==> config.mk <==
export PLATFORM = asap7
export DESIGN_NAME = onehot_state_decoder
export DESIGN_NICKNAME = d
export VERILOG_FILES = /design/src/rtl/onehot_state_decoder.sv
export SDC_FILE = /design/constraint.sdc
export NUM_CORES = 1
export LEC_CHECK = 0
export BUFFER_PORTS_ARGS = -buffer_cell BUFx2_ASAP7_75t_R
export CAP_MARGIN = 5
export CORE_UTILIZATION = 41
export CORNER = BC
export DETAILED_ROUTE_END_ITERATION = 8
export GPL_TIMING_DRIVEN = 0
export PLACE_DENSITY = 0.69
export SYNTH_ARGS = -nofsm -noshare
export SYNTH_HDL_FRONTEND = slang
export SYNTH_SLANG_ARGS = --single-unit
export TNS_END_PERCENT = 20
==> constraint.sdc <==
# times in ps, capacitances in fF
create_clock -name clock -period 300 [get_ports clock]
set_clock_uncertainty 15 [all_clocks]
set_input_delay 30 -clock clock [delete_from_list [all_inputs] [get_ports clock]]
set_output_delay 30 -clock clock [all_outputs]
set_load 2 [all_outputs]
==> src/rtl/onehot_state_decoder.sv <==
// onehot_state_decoder: decodes and checks the 3-state one-hot bus.
// Optional ONEHOT_DEC_ARC_CHECK_EN enables forbidden-arc detection.
module onehot_state_decoder #(
  parameter int CNT_W = 8
) (
  input  logic             clock,
  input  logic             reset,
  input  logic [2:0]       st,
  input  logic             sample,
  output logic [1:0]       cur_idx,
  output logic [63:0]      cur_str,
  output logic             cur_valid,
  output logic [CNT_W-1:0] cnt_ab,
  output logic [CNT_W-1:0] cnt_bc,
  output logic [CNT_W-1:0] cnt_ca,
  output logic             illegal,
  output logic             bad_arc
);

  typedef enum logic {
    EMPTY,
    TRACK
  } mon_t;

  localparam logic [CNT_W-1:0] CNT_MAX = '1;
  localparam logic [63:0] STR_A   = 64'h00_41_5F_53_54_41_54_45;
  localparam logic [63:0] STR_B   = 64'h00_42_5F_53_54_41_54_45;
  localparam logic [63:0] STR_C   = 64'h00_43_5F_53_54_41_54_45;
  localparam logic [63:0] STR_ILL = 64'h00_49_4C_4C_45_47_41_4C;

  mon_t        state;
  logic        hot;
  logic [1:0]  nidx;
  logic [63:0] nstr;
  logic        inc_ab;
  logic        inc_bc;
  logic        inc_ca;
  logic        trk;

  // Decode the observed vector and classify the arc it would form.
  always_comb begin
    hot  = 1'b1;
    nidx = 2'd0;
    nstr = STR_ILL;
    unique case (st)
      3'b001: begin
        nidx = 2'd0;
        nstr = STR_A;
      end
      3'b010: begin
        nidx = 2'd1;
        nstr = STR_B;
      end
      3'b100: begin
        nidx = 2'd2;
        nstr = STR_C;
      end
      default: hot = 1'b0;
    endcase
    trk    = sample && hot && (state == TRACK);
    inc_ab = trk && cur_idx == 2'd0 && nidx == 2'd1;
    inc_bc = trk && cur_idx == 2'd1 && nidx == 2'd2;
    inc_ca = trk && cur_idx == 2'd2 && nidx == 2'd0;
  end

`ifdef ONEHOT_DEC_ARC_CHECK_EN
  logic bad;

  // Any tracked arc that is neither counted nor an A/C self-loop.
  always_comb begin
    bad = trk && !(inc_ab || inc_bc || inc_ca)
        && !(cur_idx == nidx && cur_idx != 2'd1);
  end

  // Sticky forbidden-arc flag.
  always_ff @(posedge clock) begin
    if (reset) begin
      bad_arc <= 1'b0;
    end else if (bad) begin
      bad_arc <= 1'b1;
    end
  end
`else
  assign bad_arc = 1'b0;
`endif

  // Monitor FSM with registered decode, counters and illegal flag.
  always_ff @(posedge clock) begin
    if (reset) begin
      state     <= EMPTY;
      cur_idx   <= 2'd0;
      cur_str   <= 64'd0;
      cur_valid <= 1'b0;
      cnt_ab    <= '0;
      cnt_bc    <= '0;
      cnt_ca    <= '0;
      illegal   <= 1'b0;
    end else if (sample) begin
      cur_str <= nstr;
      if (hot) begin
        state     <= TRACK;
        cur_idx   <= nidx;
        cur_valid <= 1'b1;
      end else begin
        state     <= EMPTY;
        cur_valid <= 1'b0;
        illegal   <= 1'b1;
      end
      if (inc_ab && cnt_ab != CNT_MAX) begin
        cnt_ab <= cnt_ab + 1'b1;
      end
      if (inc_bc && cnt_bc != CNT_MAX) begin
        cnt_bc <= cnt_bc + 1'b1;
      end
      if (inc_ca && cnt_ca != CNT_MAX) begin
        cnt_ca <= cnt_ca + 1'b1;
      end
    end
  end

endmodule

### Word level (Yosys, flattened, before mapping)

Cells that the tools add are included.

| storage, ports and cells | value |
|---|---|
| flip-flop bits (word level) | 92 |
| input bits | 6 |
| output and inout bits | 93 |
| word-level logic and storage cells | 44 |

| operators by class | value |
|---|---|
| add/subtract/negate cells | 3 |
| eq/ne operators | 10 |
| mux-type cells | 4 |
| bitwise gates (word level) | 1 |
| reductions and logical operators | 19 |

Operators by type and width:

| operator | count |
|---|---|
| $pmux W52 S3 | 1 |
| $add A8 B1 Y8 const B | 3 |
| $ne A8 B8 Y1 const B | 3 |
| $logic_and A1 B1 Y1 | 11 |
| $reduce_and A2 Y1 | 5 |
| $eq A2 B1 Y1 const B | 2 |
| $eq A2 B2 Y1 const B | 2 |
| $logic_not A2 Y1 | 2 |
| $pmux W2 S2 | 1 |
| $eq A3 B1 Y1 const B | 1 |
| $eq A3 B2 Y1 const B | 1 |
| $eq A3 B3 Y1 const B | 1 |
| $reduce_or A3 Y1 | 1 |
| $mux W1 | 2 |
| $not A1 Y1 | 1 |

### Depth between registers and ports, before layout

Gate-level depths: netlist (run 1).

| depth | value |
|---|---|
| depth in word-level cells | 9 |
| gate-level depth with buffers | 7 |
| depth with buffers taken out | 5 |

### Least setup slack after synthesis (run 1)

No wires, ideal clock.

| timing path | value |
|---|---|
| kind | reg-to-reg |
| start point | register cnt_ca[1] |
| end point | register cnt_ca[4] |
| setup time | 15.2 ps |
| data arrival time | 185.3 ps |
| data required time | 269.8 ps |
| slack | 84.5 ps |
| stages on the path, launching flop included | 6 |
| buffers on the path | 0 |
| clock period less this slack | 215.5 ps |
| cells stage by stage | DFFHQNx1 OR4x1 OR5x1 AND5x2 NAND3x1 AND3x2 |

| on the way | value |
|---|---|
| word-level cells in the longest chain between the ends | 3 |
| elaborated cells between the ends (all ways) | 4 |
| those cells by class | add/sub (1); eq/ne (1); reduce/logical (2) |

RTL lines:

| what | line | text |
|---|---|---|
| start, declared | 15 | `output logic [CNT_W-1:0] cnt_ca,` |
| start signal, assigned | 116 | `cnt_ca <= cnt_ca + 1'b1;` |
| parallel branches: the longest is 3 deep, another holds $add A8 B1 Y8 | n/a |  |

Several ways; the timed one is not identified.
A chain may end at the register's enable or synchronous reset.

### Final worst setup path (run 1)

Ends and elaborated chain as after synthesis.

==> flow_summary.rst, run 1 <==
.. list-table::
   :header-rows: 1

   * - Metric
     - Value
   * - Power spent charging and discharging nets
     - 0.0924 mW
   * - Fraction of power spent switching nets
     - 27.2%
   * - Clk slew on worst S/H paths
     - 23 ps
   * - Global-route congestion overflow total
     - 0
   * - Detailed-routing iteration count for the pre-antenna-repair pass
     - 3
   * - Worst Hold Class
     - primary input to flip-flop
   * - Final-layout fill cell count
     - 410
   * - Count of vias placed by the detailed router
     - 2,163
   * - M4 Resource Use GR
     - 3.57%
   * - Total power after layout
     - 0.340 mW
   * - Pwr per Cell Area
     - 9380 nW/um^2
   * - Logic pwr share
     - 21.4%
   * - Syn Inst Count
     - 251
   * - Clock power share
     - 30.2%
   * - Worst path buffer plus inverter count
     - 0
   * - Number of max-slew violations in the final report
     - 0
   * - Critical Path Sink Type
     - flip-flop
   * - Detail Placement HPWL
     - 446 um
   * - R2r setup slk
     - 80 ps
   * - M2 track demand over resource in global routing
     - 12.3%
   * - Critical path fanouts, max
     - 10
   * - Number of endpoints with negative hold slack in the final report
     - 0
   * - Cell Chain, Critical Path
     - OR4x1 -> OR5x1 -> AND5x2 -> NAND3x1 -> AND3x2
   * - Number of resized instances in the post-cts repair step
     - 0
   * - Period utilization
     - 73.3%
   * - Clock period minus worst slack
     - 220 ps
   * - Largest delay share family, worst path
     - simple AND/OR/NAND/NOR gates
   * - Final std cells w/o fill
     - 414
   * - Worst path arrival time
     - 236 ps
   * - H-tree lvl count
     - 2
   * - Data required, critical path
     - 316 ps
   * - Reported leakage power
     - 22.0 nW
   * - Most frequent standard cell in the layout excluding fill and tap cells
     - BUFx2_ASAP7_75t_R
   * - Internal Pwr Total
     - 0.248 mW
   * - Worst skew pair latency
     - 37 ps
   * - Total clock sinks
     - 32
   * - Die span in x
     - 10.2 um
   * - Routability congestion estimate
     - 0.556
   * - Outcome
     - finished, final reports clean
   * - MaxCap Viol Count
     - 0
   * - Number of antenna-violating nets in the routed design
     - 0
   * - Port Buf Inserts
     - 63
   * - Antenna Cells
     - 0
   * - Startpoint type of the worst setup path
     - flip-flop
   * - Clock tree from TritonCTS
     - built
   * - Fraction of final layout cells with drive strength greater than 1
     - 49.2%
   * - Number of synthesized register bits
     - 32
   * - Aggregate global-route resource usage
     - 6.44%
   * - Wire length of the first global-routing pass
     - 862 um
   * - Start-to-end type of the worst setup path
     - flip-flop to flip-flop
   * - M3 Track Usage GR
     - 12.5%
   * - Number of buffers inserted during clock tree synthesis
     - 5
   * - Fmax
     - 4.54 GHz
   * - RSZ-0062 raised after global routing
     - no
   * - Detailed-route wire length per cell
     - 1.30 um
   * - Remaining design rule violation count
     - 0
   * - Root buf cell
     - BUFx2_ASAP7_75t_R
   * - GR peak layer
     - M3
   * - Warnings, synthesis
     - 1
   * - Core area
     - 66.0 um^2
   * - Post-CTS setup repair buffer count
     - 0
   * - Worst hold slack across all endpoints
     - 3.11 ps
   * - Die boundary height
     - 10.2 um
   * - Count of placed standard cells including taps
     - 406
   * - Leading cell types in the layout, fill and taps excluded
     - 135 x BUFx2_ASAP7_75t_R, 39 x INVx1_ASAP7_75t_R, 33 x TIELOx1_ASAP7_75t_R, 32 x DFFHQNx1_ASAP7_75t_R, 11 x OR4x1_ASAP7_75t_R
   * - Slew @ Worst Pin
     - 61.9 ps
   * - Relative contribution of sequential cells to total power
     - 48.4%
   * - Initial Util
     - 42.1%
   * - Detailed-route wire length
     - 540 um
   * - Post-Syn Area
     - 27.8 um^2
   * - Number of global-route vias before repair
     - 2,076
   * - Number of I/O pins
     - 99
   * - Mapped Avg Cell Area
     - 0.111 um^2
   * - Final sum of negative setup slack
     - 0 ps
   * - Largest net degree at the start of global routing
     - 15
   * - CP peak stage delay
     - 47 ps
   * - Sequential share of the synthesized area
     - 33.6%
   * - Worst-case headroom to the max-slew limit
     - 80.6%
   * - Std cell rows
     - 30
   * - Drt via density
     - 5.22
   * - Peak supply drop
     - 2.36 mV
   * - Layout area overhead
     - 30.5%
   * - Area of the die
     - 105 um^2
   * - Final setup viols
     - 0
   * - Worst-case clock buffer depth
     - 2
   * - Final layout net count
     - 360
   * - Initial drt markers
     - 50
   * - Critical path's slowest cell
     - DFFHQNx1_ASAP7_75t_R
   * - Count of cell types in the netlist
     - 32
-- metrics by stage --
step	util [%]	worst slack [ps]	instance area (um^2)
after floorplan	-	84.5	29.2
after global placement	53.8	76.6	35.5
after detailed placement	53.8	76.0	35.5
after CTS	54.9	80.1	36.3
after global routing	54.9	73.3	36.3
final	54.9	80.0	36.3
-- flip-flops by register name (all words and copies together), names as in the netlist --
| name | flops |
|---|---|
| cur_idx | 2 |
| cur_str | 4 |
| illegal | 1 |
| state | 1 |
| cnt_ab | 8 |
| cnt_bc | 8 |
| cnt_ca | 8 |
-- path summary, 6_finish.rpt --
kind | startpoint | endpoint | cells past startpoint
setup reg to reg | cnt_ca[1] | cnt_ca[4] | 5
setup / recovery | cnt_ca[1] | cnt_ca[4] | 5
hold reg to reg | illegal | illegal | 1
hold / removal | sample | cur_str[46] | 2
-- metal layers --
metal | vias to the layer above | wire (um)
M1 | 929 | -
M2 | 1041 | 185
M4 | 59 | 69
M6 | 0 | 0
M3 | 134 | 240
M5 | 0 | 43
M7 | - | 0
-- cell type report --
cell class	count	area, um^2	share of cell area, %
inverter	40	1.78	4.90
sequential	32	9.33	25.7
multi-input combinational	112	11.8	32.6
buffer	66	4.83	13.3
tie	33	1.44	3.98
timing repair buffer	64	4.67	12.9
clock buffer	7	0.671	1.85
tap	60	1.75	4.82
-- cell usage after synthesis --
cell	instances	area, um^2
AND2x2_ASAP7_75t_R	8	0.700
AND3x1_ASAP7_75t_R	10	0.875
AND3x2_ASAP7_75t_R	1	0.102
AND4x1_ASAP7_75t_R	3	0.306
AND5x1_ASAP7_75t_R	2	0.233
AND5x2_ASAP7_75t_R	1	0.292
AO21x1_ASAP7_75t_R	8	0.700
AO21x2_ASAP7_75t_R	1	0.102
AO221x1_ASAP7_75t_R	1	0.146
AOI21x1_ASAP7_75t_R	4	0.467
BUFx2_ASAP7_75t_R	65	4.74
BUFx3_ASAP7_75t_R	1	0.0875
DFFHQNx1_ASAP7_75t_R	32	9.33
INVx1_ASAP7_75t_R	39	1.71
INVx3_ASAP7_75t_R	1	0.0729
NAND2x1_ASAP7_75t_R	8	0.700
NAND3x1_ASAP7_75t_R	1	0.160
NOR2x1_ASAP7_75t_R	8	0.700
NOR3x1_ASAP7_75t_R	1	0.160
OA211x2_ASAP7_75t_R	7	0.816
OA21x2_ASAP7_75t_R	7	0.714
OA22x2_ASAP7_75t_R	1	0.146
OAI21x1_ASAP7_75t_R	6	0.700
OR2x2_ASAP7_75t_R	3	0.262
OR3x1_ASAP7_75t_R	9	0.787
OR3x4_ASAP7_75t_R	1	0.131
OR4x1_ASAP7_75t_R	11	1.12
OR5x1_ASAP7_75t_R	3	0.350
TIELOx1_ASAP7_75t_R	1	0.0437
XNOR2x1_ASAP7_75t_R	1	0.175
XNOR2x2_ASAP7_75t_R	5	0.802
XOR2x2_ASAP7_75t_R	1	0.160
-- logic make-up after synthesis --
| family | share of synthesized area [%] |
|---|---|
| buffers and inverters | 23.8 |
| xor gates and xnor gates | 4.09 |
| DFF | 33.6 |
| AOI/OAI and AO/OA | 13.6 |
| other | 0.157 |
| and+or+nand+nor | 24.8 |
-- power groups by stage --
stage          combinational (mW)  clock (mW)  sequential [mW]
2_1_floorplan              0.0530           0            0.171
3_3_place_gp               0.0721           0            0.171
3_5_place_dp               0.0724           0            0.171
4_1_cts                    0.0728       0.104            0.165
5_1_grt                    0.0766       0.109            0.165
6_report                   0.0727       0.103            0.165
-- repair_timing --
action,CTS,global route
hold endpoints to repair,4,0
endpoints found under the setup margin,0,0
hold buffers,1,0
(Power assumes the default switching activity.)
==> run 2: changes to the inputs <==
clock period = 209 ps   (was 300 ps; I/O delays follow)
==> run 2 against run 1 <==
Power grew 40%. Largest cell class unchanged. Register-to-register slack lost 74 ps. Fmax grew 8.1%.
==> flow_summary.rst, run 2 (synthesis results as in run 1) <==
.. list-table::
   :header-rows: 1

   * - Metric
     - Value
   * - MaxCap Viol Count
     - 0
   * - Area of the die
     - 105 um^2
   * - Outcome
     - finished, final reports clean
   * - Period utilization
     - 97.4%
   * - Detailed-routed wire length on M4
     - 62 um
   * - Data required, critical path
     - 226 ps
   * - Most frequent standard cell in the layout excluding fill and tap cells
     - BUFx2_ASAP7_75t_R
   * - Reported leakage power
     - 22.9 nW
   * - Worst skew pair latency
     - 37 ps
   * - Detailed-routing iteration count for the pre-antenna-repair pass
     - 2
   * - Number of endpoints with negative hold slack in the final report
     - 0
   * - Number of antenna-violating nets in the routed design
     - 0
   * - Slew @ Worst Pin
     - 53.8 ps
   * - Pwr per Cell Area
     - 12,900 nW/um^2
   * - Number of max-slew violations in the final report
     - 0
   * - M2 WL
     - 192 um
   * - Detailed-route wire length
     - 545 um
   * - RSZ-0062 raised after global routing
     - no
   * - Std cell rows
     - 30
   * - Leading cell types in the layout, fill and taps excluded
     - 138 x BUFx2_ASAP7_75t_R, 38 x INVx1_ASAP7_75t_R, 33 x TIELOx1_ASAP7_75t_R, 32 x DFFHQNx1_ASAP7_75t_R, 11 x OR4x1_ASAP7_75t_R
   * - Detailed-route wire length per cell
     - 1.29 um
   * - Clock power share
     - 28.2%
   * - Count of vias placed by the detailed router
     - 2,263
   * - Total clock sinks
     - 32
   * - Post-detailed-placement cell area
     - 35.5 um^2
   * - Worst-case clock buffer depth
     - 2
   * - Startpoint type of the worst setup path
     - flip-flop
   * - H-tree lvl count
     - 2
   * - M3 wire len
     - 237 um
   * - Number of global-route vias before repair
     - 2,050
   * - Clock tree from TritonCTS
     - built
   * - Fmax
     - 4.91 GHz
   * - Drt via density
     - 5.35
   * - Number of I/O pins
     - 99
   * - Core area
     - 66.0 um^2
   * - Final layout net count
     - 369
   * - Aggregate global-route resource usage
     - 6.45%
   * - Final std cells w/o fill
     - 423
   * - Worst path arrival time
     - 221 ps
   * - Layout area overhead
     - 33.2%
   * - Initial drt markers
     - 78
   * - Antenna Cells
     - 0
   * - Remaining design rule violation count
     - 0
   * - Biggest regs
     - cnt_ab: 8 flops, cnt_bc: 8 flops, cnt_ca: 8 flops
   * - Final-layout fill cell count
     - 406
   * - Fraction of final layout cells with drive strength greater than 1
     - 50.7%
   * - Relative contribution of sequential cells to total power
     - 49.6%
   * - Worst hold slack across all endpoints
     - 5.43 ps
   * - Largest net degree at the start of global routing
     - 15
   * - Power spent charging and discharging nets
     - 0.135 mW
   * - Fraction of power spent switching nets
     - 28.4%
   * - Start-to-end type of the worst setup path
     - flip-flop to flip-flop
   * - Clock period minus worst slack
     - 204 ps
   * - Global-route congestion overflow total
     - 0
   * - Number of resized instances in the post-cts repair step
     - 0
   * - Count of placed standard cells including taps
     - 406
   * - Internal Pwr Total
     - 0.341 mW
   * - Die span in x
     - 10.2 um
   * - Root buf cell
     - BUFx2_ASAP7_75t_R
   * - Wire length of the first global-routing pass
     - 854 um
   * - Clk slew on worst S/H paths
     - 22 ps
   * - Logic pwr share
     - 22.3%
   * - Critical Path Sink Type
     - flip-flop
   * - Worst Hold Class
     - primary input to flip-flop
   * - Final setup viols
     - 0
   * - Worst-case headroom to the max-slew limit
     - 83.2%
   * - Total power after layout
     - 0.477 mW
   * - Die boundary height
     - 10.2 um
   * - Initial Util
     - 42.1%
   * - Peak supply drop
     - 3.00 mV
   * - Detail Placement HPWL
     - 436 um
   * - Critical path fanouts, max
     - 5
   * - Summed area of non-filler cells in the final layout
     - 37.0 um^2
   * - Routability congestion estimate
     - 0.529
   * - Number of buffers inserted during clock tree synthesis
     - 5
   * - Port Buf Inserts
     - 63
run 2: cell types whose count changed in the layout (fill, tap and decap cells not counted):
cell	previous run	this run
INVx1_ASAP7_75t_R	39	38
BUFx12_ASAP7_75t_R	1	0
BUFx4f_ASAP7_75t_R	0	2
BUFx3_ASAP7_75t_R	1	5
BUFx6f_ASAP7_75t_R	0	1
BUFx2_ASAP7_75t_R	135	138
INVx2_ASAP7_75t_R	0	1
run 2: power by group through the flow:
stage | clock, mW | sequential, mW | combinational (mW)
floorplan | 0 | 0.245 | 0.0760
global placement | 0 | 0.246 | 0.103
detailed placement | 0 | 0.246 | 0.104
CTS | 0.135 | 0.236 | 0.106
global route | 0.142 | 0.237 | 0.112
finish | 0.134 | 0.236 | 0.106
run 2: repair_timing:
| item | in CTS | in global routing |
|---|---|---|
| setup buffers | 4 | 1 |
| endpoints found under the hold margin | 13 | 0 |
| endpoints found under the setup margin | 1 | 2 |
| hold buffers | 5 | 0 |
run 2: worst max-delay path, stage by stage (launching register included):
cell                  delay (ps)
DFFHQNx1_ASAP7_75t_R          48
OR4x1_ASAP7_75t_R             41
OR4x1_ASAP7_75t_R             36
AND4x1_ASAP7_75t_R            22
XNOR2x2_ASAP7_75t_R           22
AND2x2_ASAP7_75t_R            14
run 2: cell type report:
type,count,area (um^2),share of cell area (%)
plain buffers,66,4.83,13.0
tie cells,33,1.44,3.90
clock buffers,7,0.598,1.62
repair buffers,73,5.45,14.7
flip-flops and latches,32,9.33,25.2
multi-input cells,112,11.8,31.9
inverters,40,1.79,4.85
well taps,60,1.75,4.73
run 2: layer usage:
| metal | up-vias | track usage, % | part of all wire (%) |
|---|---|---|---|
| M6 | 0 | 0 | 0 |
| M1 | 948 | - | - |
| M2 | 1101 | 12.8 | 35 |
| M5 | 0 | 3.46 | 9.5 |
| M4 | 65 | 3.41 | 11 |
| M3 | 149 | 12.1 | 43 |
| M7 | - | 0 | 0 |
run 2: path summary, 6_finish.rpt:
kind	cells past startpoint	end	from	slack (ps)
worst min-delay path	4	cur_idx[0]	st[0]	5
worst max-delay path	5	cnt_bc[1]	cnt_bc[2]	5
worst min register to register	1	illegal	illegal	22
worst max register to register	5	cnt_bc[1]	cnt_bc[2]	5
run 2: per-stage QoR:
step	util (%)	TNS [ps]	setup WS, ps
5_1_grt	56.0	0	1.36
3_5_place_dp	53.8	-12.9	-9.40
3_3_place_gp	53.8	-12.8	-9.39
4_1_cts	55.9	0	4.43
2_1_floorplan	-	-0.678	-0.678
6_report	56.0	0	5.47
==> run 3: changes to the inputs <==
CTS_CLUSTER_DIAMETER = 30   (was not set)
clock period = 220 ps   (was 209 ps; I/O delays follow)
==> run 3 against run 2 <==
The flow now finishes with violations (setup timing). Cell count decreased by 1.7%. Critical path type unchanged. Core utilization decreased by 0.86 points. Register-to-register slack got worse by 6 ps.
==> flow_summary.rst, run 3 (synthesis results as in run 1) <==
.. list-table::
   :header-rows: 1

   * - Metric
     - Value
   * - Clock tree from TritonCTS
     - built
   * - Initial drt markers
     - 42
   * - R2r setup slk
     - -0.09 ps
   * - Fmax
     - 4.54 GHz
   * - Number of antenna-violating nets in the routed design
     - 0
   * - Root buf cell
     - BUFx2_ASAP7_75t_R
   * - Layout area overhead
     - 31.1%
   * - Area of the die
     - 105 um^2
   * - Count of placed standard cells including taps
     - 406
   * - Clock period minus worst slack
     - 220 ps
   * - WHS Path Cells
     - 3
   * - Most frequent standard cell in the layout excluding fill and tap cells
     - BUFx2_ASAP7_75t_R
   * - Worst-case headroom to the max-slew limit
     - 82.6%
   * - Number of max-slew violations in the final report
     - 0
   * - Detailed-route wire length per cell
     - 1.30 um
   * - Final sum of negative setup slack
     - -0.0927 ps
   * - Routability congestion estimate
     - 0.556
   * - Number of I/O pins
     - 99
   * - Worst path arrival time
     - 236 ps
   * - Startpoint type of the worst setup path
     - flip-flop
   * - Leading cell types in the layout, fill and taps excluded
     - 137 x BUFx2_ASAP7_75t_R, 38 x INVx1_ASAP7_75t_R, 33 x TIELOx1_ASAP7_75t_R, 32 x DFFHQNx1_ASAP7_75t_R, 11 x OR4x1_ASAP7_75t_R
   * - Worst Hold Class
     - primary input to flip-flop
   * - Slew @ Worst Pin
     - 55.6 ps
   * - Initial Util
     - 42.1%
   * - Outcome
     - complete, but fails checks
   * - Detailed-route wire length
     - 539 um
   * - Port Buf Inserts
     - 63
   * - Final setup viols
     - 1
   * - RSZ-0062 raised after global routing
     - yes
   * - Number of global-route vias before repair
     - 2,088
   * - Reported leakage power
     - 22.1 nW
   * - Total clock sinks
     - 32
   * - Start-to-end type of the worst setup path
     - flip-flop to flip-flop
   * - Pwr per Cell Area
     - 12,700 nW/um^2
   * - FF+latch area
     - 9.33 um^2
   * - Aggregate global-route resource usage
     - 6.44%
   * - Critical Path Sink Type
     - flip-flop
   * - Die boundary height
     - 10.2 um
   * - Detailed-routing iteration count for the pre-antenna-repair pass
     - 3
   * - M2 WL
     - 185 um
   * - Fraction of final layout cells with drive strength greater than 1
     - 49.7%
   * - Post-detailed-placement cell area
     - 35.5 um^2
   * - Violations in the final reports
     - setup timing
   * - Number of buffers inserted during clock tree synthesis
     - 5
   * - Area used by multi-input combinational logic
     - 11.8 um^2
   * - Post-layout worst setup margin
     - -0.0927 ps
   * - M3 wire len
     - 238 um
   * - Die span in x
     - 10.2 um
   * - Core area
     - 66.0 um^2
   * - Period utilization
     - 100%
   * - H-tree lvl count
     - 2
   * - Worst skew pair latency
     - 37 ps
   * - Clk slew on worst S/H paths
     - 22 ps
   * - MaxCap Viol Count
     - 0
   * - Final-layout fill cell count
     - 407
   * - Reg2Reg Depth
     - 5
   * - Detail Placement HPWL
     - 446 um
   * - Final std cells w/o fill
     - 416
   * - Std cell rows
     - 30
   * - Count of vias placed by the detailed router
     - 2,168
   * - Peak supply drop
     - 3.21 mV
   * - Number of endpoints with negative hold slack in the final report
     - 0
   * - Drt via density
     - 5.21
   * - Wire length of the first global-routing pass
     - 864 um
   * - Critical path fanouts, max
     - 10
   * - Final layout net count
     - 362
   * - Biggest regs
     - cnt_ab: 8 flops, cnt_bc: 8 flops, cnt_ca: 8 flops
   * - Worst-case clock buffer depth
     - 2
   * - Antenna Cells
     - 0
   * - Summed area of non-filler cells in the final layout
     - 36.4 um^2
   * - Global-route congestion overflow total
     - 0
   * - Largest net degree at the start of global routing
     - 15
   * - Data required, critical path
     - 236 ps
   * - Detailed-routed wire length on M4
     - 72 um
   * - Remaining design rule violation count
     - 0
run 3: changes by cell type in the layout (fill, tap and decap cells not counted), sizes merged:
cell and delta:
BUF -7
run 3: layout make-up:
cell class	count	share of cell area, %
multi-input combinational	112	32.4
sequential	32	25.6
buffer	66	13.2
timing repair buffer	66	13.2
inverter	40	4.92
tap	60	4.80
tie	33	3.96
clock buffer	7	1.84
run 3: report_power, final:
group / internal (mW) / switching [mW]
logic: 0.0495 / 0.0504
clock network: 0.0670 / 0.0730
registers: 0.222 / 0.00272
total: 0.338 / 0.126
run 3: through the flow:
stage | utilization, % | hold slack [ps] | worst slack [ps] | total power, mW
2_1_floorplan | - | 20.4 | 4.46 | 0.305
3_3_place_gp | 53.8 | 21.3 | -3.35 | 0.332
3_5_place_dp | 53.8 | 21.5 | -4.02 | 0.332
4_1_cts | 55.1 | 0.960 | 0.135 | 0.466
5_1_grt | 55.2 | 1.33 | -4.77 | 0.478
6_report | 55.2 | 0.430 | -0.0927 | 0.464
run 3: critical path, stage by stage (launching register included):
cell and delay [ps]:
DFFHQNx1_ASAP7_75t_R 47, OR4x1_ASAP7_75t_R 37, OR5x1_ASAP7_75t_R 36, AND5x2_ASAP7_75t_R 34
NAND3x1_ASAP7_75t_R 21, AND3x2_ASAP7_75t_R 22
run 3: worst paths after layout:
path,from,to
max,cnt_ca[1],cnt_ca[4]
min,reset,cnt_bc[7]
max reg2reg,cnt_ca[1],cnt_ca[4]
min reg2reg,illegal,illegal
run 3: repair_timing:
item	CTS	global route
resized for setup	0	1
setup buffers	0	0
hold buffers	3	0
hold endpoints to repair	9	0
setup endpoints to repair	0	2
run 3: metal layers:
metal	global-route usage [%]	part of all wire, %
M4	3.57	13
M6	0	0
M7	0	0
M3	12.5	44
M5	3.25	8.0
M2	12.3	34
